This design was run with modified .lib files in place of the original ASAP7 PDK's. Gate delays, capacitances and power were changed (see the excerpt below), so these are not the results of the original ASAP7. The PDK's .lef, .gds and wire RC files are unchanged.

### config.mk
export PLATFORM = asap7
export DESIGN_NAME = commit_ctrl
export DESIGN_NICKNAME = d
export VERILOG_FILES = /design/src/rtl/commit_ctrl.sv
export SDC_FILE = /design/constraint.sdc
export NUM_CORES = 1
export LEC_CHECK = 0
export BUFFER_PORTS_ARGS = -buffer_cell BUFx2_ASAP7_75t_R
export CORE_MARGIN = 3
export CORE_UTILIZATION = 44
export CORNER = TC
export CTS_CLUSTER_SIZE = 28
export DETAILED_ROUTE_END_ITERATION = 10
export GPL_TIMING_DRIVEN = 0
export HOLD_SLACK_MARGIN = 10.0
export PLACE_DENSITY = 0.82
export SYNTH_ARGS = -nofsm -noshare
export SYNTH_HDL_FRONTEND = slang
export SYNTH_SLANG_ARGS = --single-unit
export TC_NLDM_LIB_FILES = /design/modified/asap7sc7p5t_AO_RVT_TT_nldm_211120.lib /design/modified/asap7sc7p5t_INVBUF_RVT_TT_nldm_220122.lib /design/modified/asap7sc7p5t_OA_RVT_TT_nldm_211120.lib /design/modified/asap7sc7p5t_SIMPLE_RVT_TT_nldm_211120.lib /design/modified/asap7sc7p5t_SEQ_RVT_TT_nldm_220123.lib
### constraint.sdc
# times in ps, capacitances in fF
create_clock -name clk -period 259 [get_ports clk]
set_input_delay 38.85 -clock clk [delete_from_list [all_inputs] [get_ports clk]]
set_output_delay 38.85 -clock clk [all_outputs]
set_load 0.5 [all_outputs]
### src/rtl/commit_ctrl.sv
// In-order commit sequencer at the ROB head: retires one entry per cycle, writes back, runs store handshake, raises flush.
// Latency: pop/rf_*/mispredict are combinational from state+head (0-cycle commit); st_req rises the edge after a STORE head.
// Backpressure: rdy=0 freezes state and counters and zeroes strobes; a store waits in WAIT_ST until st_ack.
//
// Ports:
//   clk, rst            clock, synchronous active-high reset
//   rdy                 global ready; low freezes the block
//   head_*              ROB head entry (valid, tag, type, rd, value, mispredict flag, correct target)
//   st_ack              LSB has performed the committed store
//   pop                 dequeue ROB head
//   rf_we/rd/q/v        RegFile writeback port
//   st_req/st_id        store-commit request to the LSB (registered)
//   mispredict          one-cycle flush pulse; redirect_pc is the fetch restart PC while it is high
//   commit_cnt          retired-instruction counter, wraps modulo 2^32
module commit_ctrl #(
    parameter int ROB_ID_W     = 4,
    parameter int XLEN         = 32,
    parameter int FLUSH_CYCLES = 1
) (
    input  logic                clk,
    input  logic                rst,
    input  logic                rdy,
    input  logic                head_valid,
    input  logic [ROB_ID_W-1:0] head_id,
    input  logic [1:0]          head_type,
    input  logic [4:0]          head_rd,
    input  logic [XLEN-1:0]     head_value,
    input  logic                head_mispred,
    input  logic [XLEN-1:0]     head_target,
    input  logic                st_ack,
    output logic                pop,
    output logic                rf_we,
    output logic [4:0]          rf_rd,
    output logic [ROB_ID_W-1:0] rf_q,
    output logic [XLEN-1:0]     rf_v,
    output logic                st_req,
    output logic [ROB_ID_W-1:0] st_id,
    output logic                mispredict,
    output logic [XLEN-1:0]     redirect_pc,
    output logic [31:0]         commit_cnt
);

    localparam logic [1:0] T_REG    = 2'b00;
    localparam logic [1:0] T_STORE  = 2'b01;
    localparam logic [1:0] T_BRANCH = 2'b10;
    localparam logic [1:0] T_JUMP   = 2'b11;

    localparam int FW = (FLUSH_CYCLES < 1) ? 1 : $clog2(FLUSH_CYCLES + 1);
    localparam logic [FW-1:0] FLUSH_LOAD = FW'(FLUSH_CYCLES);

    typedef enum logic [1:0] {
        RUN,
        WAIT_ST,
        FLUSH
    } state_t;

    state_t                state_q, state_d;
    logic [FW-1:0]         flush_cnt_q, flush_cnt_d;
    logic                  st_req_d;
    logic [ROB_ID_W-1:0]   st_id_d;
    logic [31:0]           commit_cnt_d;

    always_ff @(posedge clk) begin
        if (rst) begin
            state_q     <= RUN;
            flush_cnt_q <= '0;
            st_req      <= 1'b0;
            st_id       <= '0;
            commit_cnt  <= '0;
        end else begin
            state_q     <= state_d;
            flush_cnt_q <= flush_cnt_d;
            st_req      <= st_req_d;
            st_id       <= st_id_d;
            commit_cnt  <= commit_cnt_d;
        end
    end

    always_comb begin
        state_d      = state_q;
        flush_cnt_d  = flush_cnt_q;
        st_req_d     = st_req;
        st_id_d      = st_id;
        commit_cnt_d = commit_cnt;
        pop          = 1'b0;
        rf_we        = 1'b0;
        rf_rd        = head_rd;
        rf_q         = head_id;
        rf_v         = head_value;
        mispredict   = 1'b0;
        redirect_pc  = '0;

        // Holding everything at its current value while !rdy is what freezes the block.
        if (!rst && rdy) begin
            case (state_q)
                RUN: begin
                    if (head_valid) begin
                        case (head_type)
                            T_REG: begin
                                pop   = 1'b1;
                                rf_we = (head_rd != 5'd0);
                            end
                            T_STORE: begin
                                // The store is not popped until the LSB acknowledges it.
                                st_req_d = 1'b1;
                                st_id_d  = head_id;
                                state_d  = WAIT_ST;
                            end
                            T_BRANCH, T_JUMP: begin
                                pop   = 1'b1;
                                rf_we = (head_type == T_JUMP) && (head_rd != 5'd0);
                                if (head_mispred) begin
                                    mispredict  = 1'b1;
                                    redirect_pc = head_target;
                                    flush_cnt_d = FLUSH_LOAD;
                                    state_d     = FLUSH;
                                end
                            end
                        endcase
                    end
                end
                WAIT_ST: begin
                    // head_valid is deliberately not consulted: the store is already committed.
                    if (st_ack) begin
                        pop      = 1'b1;
                        st_req_d = 1'b0;
                        state_d  = RUN;
                    end
                end
                FLUSH: begin
                    flush_cnt_d = flush_cnt_q - FW'(1);
                    if (flush_cnt_q <= FW'(1)) begin
                        flush_cnt_d = '0;
                        state_d     = RUN;
                    end
                end
                default: state_d = RUN;
            endcase
        end

        if (pop) begin
            commit_cnt_d = commit_cnt + 32'd1;
        end
    end

endmodule
### asap7_excerpts/config.mk
# Excerpt of asap7/config.mk
# A value set with ?= is a default, which the design's own settings replace.
export DONT_USE_CELLS          = *x1p*_ASAP7* *xp*_ASAP7*
export DONT_USE_CELLS          += SDF* ICG*
export PLACE_DENSITY ?= 0.60
export MIN_ROUTING_LAYER       ?= M2
export MIN_CLK_ROUTING_LAYER   ?= M4
export MAX_ROUTING_LAYER       ?= M7
### asap7_excerpts/tech.lef
# Excerpt of asap7/lef/asap7_tech_1x_201209.lef
LAYER M1
  TYPE ROUTING ;
  DIRECTION VERTICAL ;
  PITCH 0.036 ;
  WIDTH 0.018 ;
END M1
LAYER M2
  TYPE ROUTING ;
  DIRECTION HORIZONTAL ;
  WIDTH 0.018 ;
  PITCH 0.045 0.036 ;
END M2
LAYER M3
  TYPE ROUTING ;
  DIRECTION VERTICAL ;
  PITCH 0.036 ;
  WIDTH 0.018 ;
END M3
LAYER M4
  TYPE ROUTING ;
  DIRECTION HORIZONTAL ;
  PITCH 0.048 ;
  WIDTH 0.024 ;
END M4
LAYER M5
  TYPE ROUTING ;
  DIRECTION VERTICAL ;
  PITCH 0.048 ;
  WIDTH 0.024 ;
END M5
LAYER M6
  TYPE ROUTING ;
  DIRECTION HORIZONTAL ;
  PITCH 0.064 ;
  WIDTH 0.032 ;
END M6
LAYER M7
  TYPE ROUTING ;
  DIRECTION VERTICAL ;
  PITCH 0.064 ;
  WIDTH 0.032 ;
  TYPE ROUTING ;
  DIRECTION VERTICAL ;
END M7
# Excerpt of asap7/lef/asap7sc7p5t_28_R_1x_220121a.lef
SITE asap7sc7p5t
  CLASS CORE ;
  SIZE 0.054 BY 0.270 ;
END asap7sc7p5t
### asap7_excerpts/setRC.tcl
# Excerpt of asap7/setRC.tcl
# Resistance in kohm and capacitance in fF, per um of wire. Final timing uses extracted values instead.
set_layer_rc -layer M2 -resistance 4.62311E-02 -capacitance 1.84542E-01
set_layer_rc -layer M3 -resistance 3.63251E-02 -capacitance 1.53955E-01
set_layer_rc -layer M4 -resistance 2.03083E-02 -capacitance 1.89434E-01
set_layer_rc -layer M5 -resistance 1.93005E-02 -capacitance 1.71593E-01
set_layer_rc -layer M6 -resistance 1.18619E-02 -capacitance 1.76146E-01
set_layer_rc -layer M7 -resistance 1.25311E-02 -capacitance 1.47030E-01
set_wire_rc -signal -resistance 3.23151E-02 -capacitance 1.73323E-01
set_wire_rc -clock -resistance 5.13971E-02 -capacitance 1.44549E-01
### asap7_excerpts/modified/cells.lib
/* modified .lib: these are not the original PDK's values */
/* An excerpt, not the whole library; the values are the modified ones that the flow read. It holds,
   for a selection of cell families, the type with the most instances after synthesis (run 1). It
   also covers part of the worst setup path after synthesis (run 1). Some of that path's arcs have
   their delay table, with only the index points near the path's slews and loads. The other tables
   are samples, cut to their first index points. All files have the units and conditions of the
   first. Everything else is left out. */
/* /design/modified/asap7sc7p5t_AO_RVT_TT_nldm_211120.lib (modified) */
library (asap7sc7p5t_AO_RVT_TT_nldm_211120) {
  delay_model : table_lookup;
  capacitive_load_unit (1,ff);
  leakage_power_unit : "1pW";
  time_unit : "1ps";
  voltage_unit : "1V";
  nom_voltage : 0.7;
  lu_table_template (delay_template_7x7_x1) {
    variable_1 : input_net_transition;
    variable_2 : total_output_net_capacitance;
  }
  cell (AOI21x1_ASAP7_75t_R) {
    area : 0.11664;
    leakage_power () {
      value : 147.272;
    }
    pin (Y) {
      direction : output;
      function : "(!A1 * !B) + (!A2 * !B)";
      max_capacitance : 23.04;
      timing () {
        related_pin : "A1";
        timing_sense : negative_unate;
        timing_type : combinational;
        cell_rise (delay_template_7x7_x1) {
          index_1 ("5, 10, 20");
          index_2 ("0.36, 0.72");
          values ( \
            "7.56607, 8.98102", \
            "8.72096, 10.1225", \
            "10.4441, 12.1313" \
          );
        }
      }
    }
    pin (A1) {
      direction : input;
      capacitance : 1.16815;
    }
    pin (A2) {
      direction : input;
      capacitance : 1.01145;
    }
    pin (B) {
      direction : input;
      capacitance : 1.19109;
    }
  }
}
/* /design/modified/asap7sc7p5t_INVBUF_RVT_TT_nldm_220122.lib (modified) */
library (asap7sc7p5t_INVBUF_RVT_TT_nldm_211120) {
  lu_table_template (delay_template_7x7_x1) {
    variable_1 : input_net_transition;
    variable_2 : total_output_net_capacitance;
  }
  power_lut_template (power_template_7x7_x1) {
    variable_1 : input_transition_time;
    variable_2 : total_output_net_capacitance;
  }
  cell (BUFx2_ASAP7_75t_R) {
    area : 0.0729;
    leakage_power () {
      value : 113.234;
    }
    pin (Y) {
      direction : output;
      function : "A";
      max_capacitance : 92.16;
      internal_power () {
        related_pin : "A";
        rise_power (power_template_7x7_x1) {
          index_1 ("5, 10");
          index_2 ("1.44, 2.88, 5.76");
          values ( \
            "0.102538, 0.107441, 0.111869", \
            "0.100387, 0.104884, 0.109898" \
          );
        }
      }
    }
    pin (A) {
      direction : input;
      capacitance : 0.512908;
    }
  }
  cell (BUFx6f_ASAP7_75t_R) {
    area : 0.1458;
    pin (Y) {
      direction : output;
      function : "A";
      max_capacitance : 184.32;
      timing () {
        related_pin : "A";
        timing_sense : positive_unate;
        timing_type : combinational;
        cell_fall (delay_template_7x7_x1) {
          index_1 ("5, 10, 20");
          index_2 ("2.88, 5.76, 11.52");
          values ( \
            "11.2576, 12.8541, 15.5235", \
            "12.5569, 14.1547, 16.8296", \
            "15.0949, 16.67, 19.3452" \
          );
        }
      }
    }
    pin (A) {
      direction : input;
      capacitance : 1.15476;
    }
  }
  cell (INVx1_ASAP7_75t_R) {
    area : 0.04374;
    leakage_power () {
      value : 36.8343;
    }
    pin (Y) {
      direction : output;
      function : "!A";
      max_capacitance : 46.08;
      timing () {
        related_pin : "A";
        timing_sense : negative_unate;
        timing_type : combinational;
        cell_rise (delay_template_7x7_x1) {
          index_1 ("5, 10, 20");
          index_2 ("0.72, 1.44, 2.88");
          values ( \
            "4.835, 6.88887, 10.9028", \
            "6.08955, 8.13113, 12.119", \
            "8.11524, 10.688, 14.8152" \
          );
        }
      }
    }
    pin (A) {
      direction : input;
      capacitance : 0.60133;
    }
  }
}
/* /design/modified/asap7sc7p5t_OA_RVT_TT_nldm_211120.lib (modified) */
library (asap7sc7p5t_OA_RVT_TT_nldm_211120) {
  lu_table_template (delay_template_7x7_x1) {
    variable_1 : input_net_transition;
    variable_2 : total_output_net_capacitance;
  }
  cell (OAI21x1_ASAP7_75t_R) {
    area : 0.11664;
    leakage_power () {
      value : 98.0595;
    }
    pin (Y) {
      direction : output;
      function : "(!A1 * !A2) + (!B)";
      max_capacitance : 46.08;
      timing () {
        related_pin : "A2";
        timing_sense : negative_unate;
        timing_type : combinational;
        cell_rise (delay_template_7x7_x1) {
          index_1 ("10, 20");
          index_2 ("0.72, 1.44");
          values ( \
            "9.58654, 11.9186", \
            "11.6098, 14.1111" \
          );
        }
      }
    }
    pin (A1) {
      direction : input;
      capacitance : 1.26814;
    }
    pin (A2) {
      direction : input;
      capacitance : 1.08585;
    }
    pin (B) {
      direction : input;
      capacitance : 1.42579;
    }
  }
}
/* /design/modified/asap7sc7p5t_SIMPLE_RVT_TT_nldm_211120.lib (modified) */
library (asap7sc7p5t_SIMPLE_RVT_TT_nldm_211120) {
  lu_table_template (delay_template_7x7_x1) {
    variable_1 : input_net_transition;
    variable_2 : total_output_net_capacitance;
  }
  power_lut_template (power_template_7x7_x1) {
    variable_1 : input_transition_time;
    variable_2 : total_output_net_capacitance;
  }
  cell (AND3x1_ASAP7_75t_R) {
    area : 0.08748;
    leakage_power () {
      value : 68.5168;
    }
    pin (Y) {
      direction : output;
      function : "(A * B * C)";
      max_capacitance : 46.08;
      internal_power () {
        related_pin : "C";
        rise_power (power_template_7x7_x1) {
          index_1 ("5, 10");
          index_2 ("0.72, 1.44, 2.88");
          values ( \
            "0.0567284, 0.059203, 0.0618627", \
            "0.0548629, 0.0572241, 0.0598998" \
          );
        }
      }
    }
    pin (A) {
      direction : input;
      capacitance : 0.471804;
    }
    pin (B) {
      direction : input;
      capacitance : 0.442412;
    }
    pin (C) {
      direction : input;
      capacitance : 0.441832;
    }
  }
  cell (AND3x2_ASAP7_75t_R) {
    area : 0.10206;
    pin (Y) {
      direction : output;
      function : "(A * B * C)";
      max_capacitance : 92.16;
      timing () {
        related_pin : "C";
        timing_sense : positive_unate;
        timing_type : combinational;
        cell_rise (delay_template_7x7_x1) {
          index_1 ("5, 10, 20");
          index_2 ("1.44, 2.88");
          values ( \
            "26.195, 30.0685", \
            "27.1121, 31.0043", \
            "28.7299, 32.6143" \
          );
        }
      }
    }
    pin (A) {
      direction : input;
      capacitance : 0.472366;
    }
    pin (B) {
      direction : input;
      capacitance : 0.440644;
    }
    pin (C) {
      direction : input;
      capacitance : 0.467291;
    }
  }
  cell (NAND2x1_ASAP7_75t_R) {
    area : 0.08748;
    leakage_power () {
      value : 113.132;
    }
    pin (Y) {
      direction : output;
      function : "(!A) + (!B)";
      max_capacitance : 46.08;
      timing () {
        related_pin : "A";
        timing_sense : negative_unate;
        timing_type : combinational;
        cell_rise (delay_template_7x7_x1) {
          index_1 ("5, 10, 20");
          index_2 ("0.72, 1.44");
          values ( \
            "6.95266, 8.93867", \
            "8.10197, 10.1532", \
            "10.553, 12.5655" \
          );
        }
      }
    }
    pin (A) {
      direction : input;
      capacitance : 0.930772;
    }
    pin (B) {
      direction : input;
      capacitance : 0.930911;
    }
  }
  cell (NOR3x1_ASAP7_75t_R) {
    area : 0.16038;
    leakage_power () {
      value : 103.991;
    }
    pin (Y) {
      direction : output;
      function : "(!A * !B * !C)";
      max_capacitance : 46.08;
      timing () {
        related_pin : "A";
        timing_sense : negative_unate;
        timing_type : combinational;
        cell_rise (delay_template_7x7_x1) {
          index_1 ("5, 10, 20");
          index_2 ("0.72, 1.44, 2.88");
          values ( \
            "7.51395, 9.9639, 14.7229", \
            "8.61828, 11.1362, 15.8598", \
            "10.5837, 13.4792, 18.223" \
          );
        }
      }
    }
    pin (A) {
      direction : input;
      capacitance : 1.34216;
    }
    pin (B) {
      direction : input;
      capacitance : 1.30377;
    }
    pin (C) {
      direction : input;
      capacitance : 1.2599;
    }
  }
  cell (OR4x1_ASAP7_75t_R) {
    area : 0.10206;
    leakage_power () {
      value : 97.7096;
    }
    pin (Y) {
      direction : output;
      function : "(A) + (B) + (C) + (D)";
      max_capacitance : 46.08;
      timing () {
        related_pin : "B";
        timing_sense : positive_unate;
        timing_type : combinational;
        cell_fall (delay_template_7x7_x1) {
          index_1 ("20, 40");
          index_2 ("1.44, 2.88");
          values ( \
            "26.6267, 30.8471", \
            "29.5879, 33.8342" \
          );
        }
      }
      timing () {
        related_pin : "D";
        timing_sense : positive_unate;
        timing_type : combinational;
        cell_fall (delay_template_7x7_x1) {
          index_1 ("5, 10");
          index_2 ("2.88, 5.76, 11.52");
          values ( \
            "30.3, 37.371, 49.99", \
            "30.938, 38.0115, 50.6234" \
          );
        }
      }
    }
    pin (A) {
      direction : input;
      capacitance : 0.548481;
    }
    pin (B) {
      direction : input;
      capacitance : 0.507707;
    }
    pin (C) {
      direction : input;
      capacitance : 0.503955;
    }
    pin (D) {
      direction : input;
      capacitance : 0.521853;
    }
  }
  cell (OR5x1_ASAP7_75t_R) {
    area : 0.11664;
    pin (Y) {
      direction : output;
      function : "(A) + (B) + (C) + (D) + (E)";
      max_capacitance : 46.08;
      timing () {
        related_pin : "E";
        timing_sense : positive_unate;
        timing_type : combinational;
        cell_fall (delay_template_7x7_x1) {
          index_1 ("5, 10, 20");
          index_2 ("0.72, 1.44, 2.88");
          values ( \
            "29.074, 31.9909, 36.6271", \
            "29.7793, 32.6726, 37.3356", \
            "30.9855, 33.8822, 38.5413" \
          );
        }
      }
    }
    pin (A) {
      direction : input;
      capacitance : 0.475328;
    }
    pin (B) {
      direction : input;
      capacitance : 0.432094;
    }
    pin (C) {
      direction : input;
      capacitance : 0.430566;
    }
    pin (D) {
      direction : input;
      capacitance : 0.431145;
    }
    pin (E) {
      direction : input;
      capacitance : 0.465468;
    }
  }
  cell (XNOR2x1_ASAP7_75t_R) {
    area : 0.17496;
    leakage_power () {
      value : 218.407;
    }
    pin (Y) {
      direction : output;
      function : "(A * B) + (!A * !B)";
      max_capacitance : 46.08;
      timing () {
        related_pin : "A";
        timing_sense : positive_unate;
        timing_type : combinational;
        when : "B";
        cell_rise (delay_template_7x7_x1) {
          index_1 ("5, 10, 20");
          index_2 ("0.72, 1.44");
          values ( \
            "17.1543, 19.0881", \
            "18.4318, 20.2806", \
            "21.2178, 23.0573" \
          );
        }
      }
    }
    pin (A) {
      direction : input;
      capacitance : 1.20045;
    }
    pin (B) {
      direction : input;
      capacitance : 1.19792;
    }
  }
}
/* /design/modified/asap7sc7p5t_SEQ_RVT_TT_nldm_220123.lib (modified) */
library (asap7sc7p5t_SEQ_RVT_TT_nldm_220123) {
  lu_table_template (delay_template_7x7) {
    variable_1 : input_net_transition;
    variable_2 : total_output_net_capacitance;
  }
  power_lut_template (passive_power_template_7x1) {
    variable_1 : input_transition_time;
  }
  cell (DFFHQNx1_ASAP7_75t_R) {
    area : 0.2916;
    leakage_power () {
      value : 271.09;
    }
    pin (QN) {
      direction : output;
      function : "IQN";
      max_capacitance : 46.08;
      timing () {
        related_pin : "CLK";
        timing_sense : non_unate;
        timing_type : rising_edge;
        cell_fall (delay_template_7x7) {
          index_1 ("5, 10");
          index_2 ("0.72, 1.44, 2.88");
          values ( \
            "48.5743, 54.1731, 63.071", \
            "50.4348, 56.0322, 64.9309" \
          );
        }
      }
    }
    pin (CLK) {
      direction : input;
      capacitance : 0.541199;
      internal_power () {
        when : "(!D * !QN)";
        fall_power (passive_power_template_7x1) {
          index_1 ("5, 10");
          values ( \
            "0.286919, 0.285203" \
          );
        }
      }
    }
    pin (D) {
      direction : input;
      capacitance : 0.637057;
    }
    ff (IQN,IQNN) {
      clocked_on : "CLK";
      next_state : "!D";
    }
  }
}
# results with the modified .lib
### The excerpt's cells in the synthesized netlist (run 1)

Cells by type
* BUFx2: number 56, area 4.082 sq um
* INVx1: number 46, area 2.012 sq um
* AND3x1: number 45, area 3.937 sq um
* DFFHQNx1: number 39, area 11.372 sq um
* OR4x1: number 24, area 2.449 sq um
* OAI21x1: number 12, area 1.400 sq um
* NAND2x1: number 11, area 0.962 sq um
* XNOR2x1: number 7, area 1.225 sq um
* OR5x1: number 7, area 0.816 sq um
* AOI21x1: number 6, area 0.700 sq um
* NOR3x1: number 2, area 0.321 sq um
* BUFx6f: number 2, area 0.292 sq um
* AND3x2: number 2, area 0.204 sq um
* other types (17): number 71, area 7.669 sq um
* all cells: number 330, area 37.441 sq um

### Slew, load and delay along the worst setup path after synthesis (run 1)

No wires, ideal clock.

* path type: reg2reg
* launch clock arrival: 0.0 ps

Arc by arc
* DFFHQNx1: arc CLK to QN, transitions rise to fall, input slew 0.0 ps, load capacitance 2.47 fF, arc delay 58.7 ps
* OR2x2: arc A to Y, transitions fall to fall, input slew 34.4 ps, load capacitance 2.18 fF, arc delay 20.7 ps
* OR5x1: arc E to Y, transitions fall to fall, input slew 9.0 ps, load capacitance 1.15 fF, arc delay 31.4 ps
* BUFx6f: arc A to Y, transitions fall to fall, input slew 12.5 ps, load capacitance 5.28 fF, arc delay 14.5 ps
* OR4x1: arc D to Y, transitions fall to fall, input slew 7.6 ps, load capacitance 3.54 fF, arc delay 32.3 ps
* OR4x1: arc B to Y, transitions fall to fall, input slew 21.2 ps, load capacitance 2.79 fF, arc delay 30.8 ps
* OAI21x1: arc A2 to Y, transitions fall to rise, input slew 18.0 ps, load capacitance 0.47 fF, arc delay 10.3 ps
* AND3x2: arc C to Y, transitions rise to rise, input slew 12.2 ps, load capacitance 0.64 fF, arc delay 25.3 ps

* data arrival time: 224.0 ps
* required time: 237.6 ps
* slack: 13.6 ps

# results with the modified .lib
==> impl_metrics.env, run 1 <==
export IMPL_port_buffers=161
export IMPL_cts_root_buffer="BUFx2"
export IMPL_min_path_cells=2
export IMPL_power_density_nw_per_um2=4270
export IMPL_drt_pre_antenna_iters=4
export IMPL_syn2layout_area_growth_pct=44.4
export IMPL_worst_r2r_cell_count=9
export IMPL_synth_nets=411
export IMPL_worstPathArrival_ps=219
export IMPL_power_leakage_nw=52.2
export IMPL_hpwl_um=1230
export IMPL_starting_density_pct=45.8
export IMPL_htree_levels=2
export IMPL_num_io_pins=194
export IMPL_critical_path_startpoint_type="register"
export IMPL_finalPower_w=0.000231
export IMPL_multi_input_area_sq_um=19.2
export IMPL_final_seq_area_sq_um=11.4
export IMPL_cts_max_path_buffers=2
export IMPL_drt_initial_drc_count=49
export IMPL_clkTransAtPathRegs_ps=30
export IMPL_final_setup_worst_slack_ps=1.01
export IMPL_routabilityCongestion=0.545
export IMPL_vias_per_cell=6.20
export IMPL_tritoncts_clock_tree="done"
export IMPL_setup_viol=0
export IMPL_post_synth_cell_area_avg_sq_um=0.113
export IMPL_mostFrequentLayoutCell="BUFx2"
export IMPL_final_min_clock_period_ps=258
export IMPL_finalMaxSlewViolations=0
export IMPL_worst_endpoint_required_ps=220
export IMPL_max_freq_mhz=3880
export IMPL_worst_setup_path_end_kind="primary output"
export IMPL_slew_limit_headroom_pct=79.5
export IMPL_clock_latency_ps=39
export IMPL_seq_area_frac_synth_pct=30.4
export IMPL_worst_reg2reg_path_endpoint="st_id[0]"
export IMPL_yosys_warnings=1
export IMPL_layout_nets=593
export IMPL_run_status="completed"
export IMPL_clkSinkCount=39
export IMPL_rsz0062_at_grt="true"
export IMPL_hp_class="in -> reg"
export IMPL_worst_path_max_fanout=8
export IMPL_floorplan_core_area_sq_um=81.8
export IMPL_grt_pass1_vias=3339
export IMPL_final_layout_size_suffix_gt1_share_pct=56.3
export IMPL_ys_ff_latch=39
export IMPL_worst_r2r_startpoint="state_q[0]"
export IMPL_insertedDiodeCount=0
export IMPL_layout_filler_cells=486
export IMPL_ant_nets=0
export IMPL_final_hold_viol_count=0
export IMPL_drt_total_wl_um=1420
export IMPL_timing_reg2reg_setup_slack_ps=11
export IMPL_tightestPinTransition_ps=65.6
export IMPL_timing_clock_skew_ps=4.23
export IMPL_die_height_um=15.2
export IMPL_max_vdd_ir_drop_mv=1.91
export IMPL_design_die_area_sq_um=232
export IMPL_routedWlPerCell_um=2.45
export IMPL_die_width_um=15.2
export IMPL_postSynthCellCount=330
export IMPL_global_route_overflow_total=0
export IMPL_place_ws_ps=-0.637
export IMPL_vias=3592
export IMPL_period_share_pct=99.6
export IMPL_wl_m2_um=471
export IMPL_placement_rows=33
export IMPL_min_to="st_id[1]"
export IMPL_synthDistinctLibCells=30
export IMPL_dr_wl_m4_um=238
export IMPL_holdCritStartpoint="head_id[1]"
export IMPL_mappedNetlistArea_sq_um=37.4
export IMPL_worst_hold_slack_ps=17.0
export IMPL_grt_util_all_layers_pct=6.89
export IMPL_wire_length_of_the_first_global_routing_pass_um=1990
export IMPL_cap_violations=0
export IMPL_grt_start_max_net_pins=13
export IMPL_drt_drc_violations_left=0
export IMPL_type_of_the_setup_path_with_the_least_slack="reg -> out"
export IMPL_cts_buffers=5
export IMPL_dr_wl_m3_um=522
export IMPL_layout_cells_most_common_list="BUFx2 (188), INVx1 (46), AND3x1 (45), BUFx3 (41), DFFHQNx1 (39)"
export IMPL_cts_hold_buf=0
-- metrics by stage --
| stage | area [sq um] | cells | TNS, ps | util (%) |
|---|---|---|---|---|
| floorplan | 37.4 | 330 | 0 | - |
| global placement | 51.1 | 557 | 0 | 62.5 |
| detailed placement | 51.1 | 557 | -0.637 | 62.5 |
| CTS | 52.3 | 569 | 0 | 64.0 |
| global route | 54.1 | 579 | -77.2 | 66.1 |
| finish | 54.1 | 579 | 0 | 66.1 |
-- how the worst max path moves through the flow --
stage,startpoint,end,slack [ps],cells past startpoint
floorplan,commit_cnt[2],commit_cnt[25],14,7
global placement,commit_cnt[2],commit_cnt[25],0.6,7
detailed placement,commit_cnt[2],commit_cnt[25],-0.6,7
CTS,state_q[0],redirect_pc[26],0.7,5
global route,state_q[0],redirect_pc[26],-4,6
finish,state_q[0],redirect_pc[29],1,6
-- worst max-delay path, cell delays in order (launching register included) --
cell	delay, ps
DFFHQNx1	68
BUFx3	18
AND4x2	30
BUFx6f	16
BUFx6f	13
AND3x1	22
BUFx3	13
-- area by class of cell --
type,count,share of cell area (%)
multi-input combinational,183,35.6
timing repair buffer,175,25.2
clock buffer,7,1.21
clock inverter,1,0.189
buffer,60,9.25
inverter,48,3.94
sequential,39,21.0
tap,66,3.56
-- sequential cells by signal, summed over array words and instances, names as in the netlist --
signal,count
state_q,2
commit_cnt,32
st_req,1
st_id,4
-- logic make-up (layout without fill, tap and decap cells) --
family,Yosys count,after routing,share of synthesized area (%)
and+or+nand+nor,140,140,35.6
buffers and inverters,108,291,18.3
DFF,39,39,30.4
AOI/OAI and AO/OA,29,29,9.46
xor gates and xnor gates,14,14,6.27
-- repair_timing --
action | 4_1_cts | 5_1_grt
setup endpoints to repair | 32 | 31
gates resized for setup | 5 | 45
setup buffers | 4 | 7
pin swaps | 0 | 32
gates cloned | 0 | 3
-- power by group --
part	switching [W]	internal [W]	total [W]
clock	0.0000681	0.0000253	0.0000934
combinational	0.0000236	0.0000237	0.0000474
sequential	0.000000717	0.0000891	0.0000898
-- cell usage after synthesis --
library cell  count  area (sq um)
AND2x4            1         0.146
XNOR2x1           7          1.22
NOR3x1            2         0.321
OR2x2             7         0.612
OR5x2             1         0.131
AO31x2            2         0.467
INVx2             2         0.117
DFFHQNx1         39          11.4
BUFx2            56          4.08
INVx1            46          2.01
AND3x1           45          3.94
OA21x2            1         0.102
OR4x1            24          2.45
AND4x1            2         0.204
AND2x2           14          1.22
OR3x1            21          1.84
AO21x1            2         0.175
AND5x2            1         0.292
OA211x2           6         0.700
AOI21x1           6         0.700
OR5x1             7         0.816
BUFx3             1        0.0875
NOR2x1            1        0.0875
BUFx6f            2         0.292
NAND2x1          11         0.962
BUFx12f           1         0.262
AND3x2            2         0.204
OR3x2             1         0.102
XNOR2x2           7          1.12
OAI21x1          12          1.40
-- metal layers --
layer | track usage (%) | up-vias | share of wire (%)
M1 | - | 1420 | -
M2 | 13.0 | 1791 | 33
M3 | 11.1 | 280 | 37
M4 | 5.35 | 101 | 17
M5 | 5.10 | 0 | 13
M6 | 0 | 0 | 0
M7 | 0 | - | 0
(Power assumes the default switching activity.)
==> run 2: changes to the inputs <==
--- a/config.mk
+++ b/config.mk
@@ -6,14 +6,16 @@
 export NUM_CORES = 1
 export LEC_CHECK = 0
 export BUFFER_PORTS_ARGS = -buffer_cell BUFx2_ASAP7_75t_R
+export CELL_PAD_IN_SITES_DETAIL_PLACEMENT = 1
+export CELL_PAD_IN_SITES_GLOBAL_PLACEMENT = 2
 export CORE_MARGIN = 3
-export CORE_UTILIZATION = 44
+export CORE_UTILIZATION = 24
 export CORNER = TC
 export CTS_CLUSTER_SIZE = 28
 export DETAILED_ROUTE_END_ITERATION = 10
 export GPL_TIMING_DRIVEN = 0
 export HOLD_SLACK_MARGIN = 10.0
-export PLACE_DENSITY = 0.82
+export PLACE_DENSITY_LB_ADDON = 0.1
 export SYNTH_ARGS = -nofsm -noshare
 export SYNTH_HDL_FRONTEND = slang
 export SYNTH_SLANG_ARGS = --single-unit
# results with the modified .lib
==> impl_metrics.env, run 2 (synthesized netlist as in run 1, its figures left out) <==
export IMPL_routabilityCongestion=0.533
export IMPL_cts_root_buffer="BUFx4"
export IMPL_layoutNonFillerInstCount=603
export IMPL_reg_top3="commit_cnt: 32 flops, st_id: 4 flops, state_q: 2 flops"
export IMPL_pwr_share_clk_pct=43.0
export IMPL_layout_cells_most_common_list="BUFx2 (215), INVx1 (46), AND3x1 (45), DFFHQNx1 (39), OR4x1 (23)"
export IMPL_p_int_w=0.000149
export IMPL_place_ws_ps=-2.44
export IMPL_syn2layout_area_growth_pct=44.8
export IMPL_run_status="completed"
export IMPL_wl_m2_um=572
export IMPL_worst_endpoint_required_ps=220
export IMPL_cap_violations=0
export IMPL_total_switching_power_w=0.0000903
export IMPL_hpwl_um=1350
export IMPL_top_register="commit_cnt"
export IMPL_grt_pass1_vias=3347
export IMPL_switching_share_pct=37.7
export IMPL_finalMaxSlewViolations=0
export IMPL_stdcell_area_sq_um=54.2
export IMPL_wire_length_of_the_first_global_routing_pass_um=2180
export IMPL_hp_class="in -> reg"
export IMPL_global_route_overflow_total=0
export IMPL_starting_density_pct=24.8
export IMPL_placement_rows=45
export IMPL_drt_drc_violations_left=0
export IMPL_design_die_area_sq_um=342
export IMPL_share_seq_of_total_power_pct=37.8
export IMPL_place_inst=581
export IMPL_floorplan_core_area_sq_um=151
export IMPL_port_buffers=161
export IMPL_timing_clock_skew_ps=2.19
export IMPL_type_of_the_setup_path_with_the_least_slack="reg -> out"
export IMPL_power_density_nw_per_um2=4410
export IMPL_detailed_place_area_sq_um=51.8
export IMPL_dr_wl_m3_um=556
export IMPL_worst_path_max_fanout=7
export IMPL_power_leakage_nw=50.4
export IMPL_critical_path_startpoint_type="register"
export IMPL_setup_viol=0
export IMPL_num_io_pins=194
export IMPL_worst_setup_path_end_kind="primary output"
export IMPL_period_share_pct=96.5
export IMPL_slew_limit_headroom_pct=80.0
export IMPL_routedWlPerCell_um=2.59
export IMPL_die_width_um=18.5
export IMPL_max_vdd_ir_drop_mv=1.70
export IMPL_drt_total_wl_um=1560
export IMPL_final_setup_worst_slack_ps=9.10
export IMPL_largest_reg_flops=32
export IMPL_final_min_clock_period_ps=250
export IMPL_htree_levels=2
export IMPL_tightestPinTransition_ps=64.1
export IMPL_grt_start_max_net_pins=12
export IMPL_comb_power_share_pct=19.1
export IMPL_clkTransAtPathRegs_ps=18
export IMPL_vias=3540
export IMPL_grt_util_all_layers_pct=5.22
export IMPL_clkSinkCount=39
export IMPL_final_core_util_pct=35.9
export IMPL_finalPower_w=0.000239
export IMPL_final_hold_viol_count=0
export IMPL_drt_initial_drc_count=61
export IMPL_insertedDiodeCount=0
export IMPL_dr_wl_m4_um=262
export IMPL_clock_latency_ps=40
export IMPL_mostFrequentLayoutCell="BUFx2"
export IMPL_worstPathArrival_ps=211
export IMPL_ant_nets=0
export IMPL_rsz0062_at_grt="false"
export IMPL_layout_nets=593
export IMPL_cts_max_path_buffers=2
export IMPL_max_freq_mhz=4000
export IMPL_final_layout_size_suffix_gt1_share_pct=56.5
export IMPL_cts_hold_buf=0
export IMPL_tritoncts_clock_tree="done"
export IMPL_cts_buffers=5
export IMPL_die_height_um=18.5
export IMPL_drt_pre_antenna_iters=4
export IMPL_vias_per_cell=5.87
==> run 2: cell count changes in the layout (fill, tap and decap cells not counted) <==
cell	before	now
BUFx2	188	215
BUFx3	41	13
BUFx4	0	6
BUFx6f	12	8
INVx5	1	0
OR4x1	24	23
OR4x2	0	1
==> run 2: final timing paths <==
kind | from | end | slack (ps) | cells after the start
worst max register to register | commit_cnt[2] | commit_cnt[25] | 12 | 7
worst min-delay path | head_id[3] | st_id[3] | 20 | 2
worst min register to register | commit_cnt[29] | commit_cnt[29] | 66 | 3
worst max-delay path | state_q[0] | redirect_pc[22] | 9 | 6
==> run 2: worst max-delay path, cell delays in order, from the launching register on <==
cell,delay (ps)
DFFHQNx1,59
BUFx3,15
AND4x2,31
BUFx6f,15
BUFx2,16
AND3x1,22
BUFx2,13
==> run 2: power groups by stage <==
stage | combinational, W | clock [W] | sequential, W
floorplan | 0.0000202 | 0 | 0.0000938
finish | 0.0000458 | 0.000103 | 0.0000905
global route | 0.0000499 | 0.000111 | 0.0000903
CTS | 0.0000455 | 0.000106 | 0.0000905
detailed placement | 0.0000446 | 0 | 0.0000940
global placement | 0.0000442 | 0 | 0.0000939
==> run 2: per-stage QoR <==
| step | hold WS (ps) | TNS, ps |
|---|---|---|
| final | 20.1 | 0 |
| after CTS | 19.1 | -27.1 |
| after global routing | 17.5 | 0 |
| after floorplan | 52.4 | 0 |
| after detailed placement | 65.3 | -4.39 |
| after global placement | 65.3 | -2.25 |
==> run 2: area by class of cell <==
cell class	count	area, sq um
fill	1040	96.7
multi-input combinational	183	19.2
timing repair buffer	176	13.1
sequential	39	11.4
buffer	59	4.86
tap	90	2.62
inverter	48	2.13
clock buffer	8	0.904
==> run 2: metal layers <==
metal  vias to the layer above  part of all wire, %  GRT usage (%)
M1                        1420                    -              -
M2                        1791                   37           9.92
M3                         226                   36           8.33
M4                         103                   17           4.81
M5                           0                   11           3.09
M6                           0                    0              0
M7                           -                    0              0
==> run 2: repair_timing <==
item,CTS,global route
resized for setup,2,10
cloned,0,2
setup buffers,5,8
pin swaps,1,8
endpoints found under the setup margin,31,36
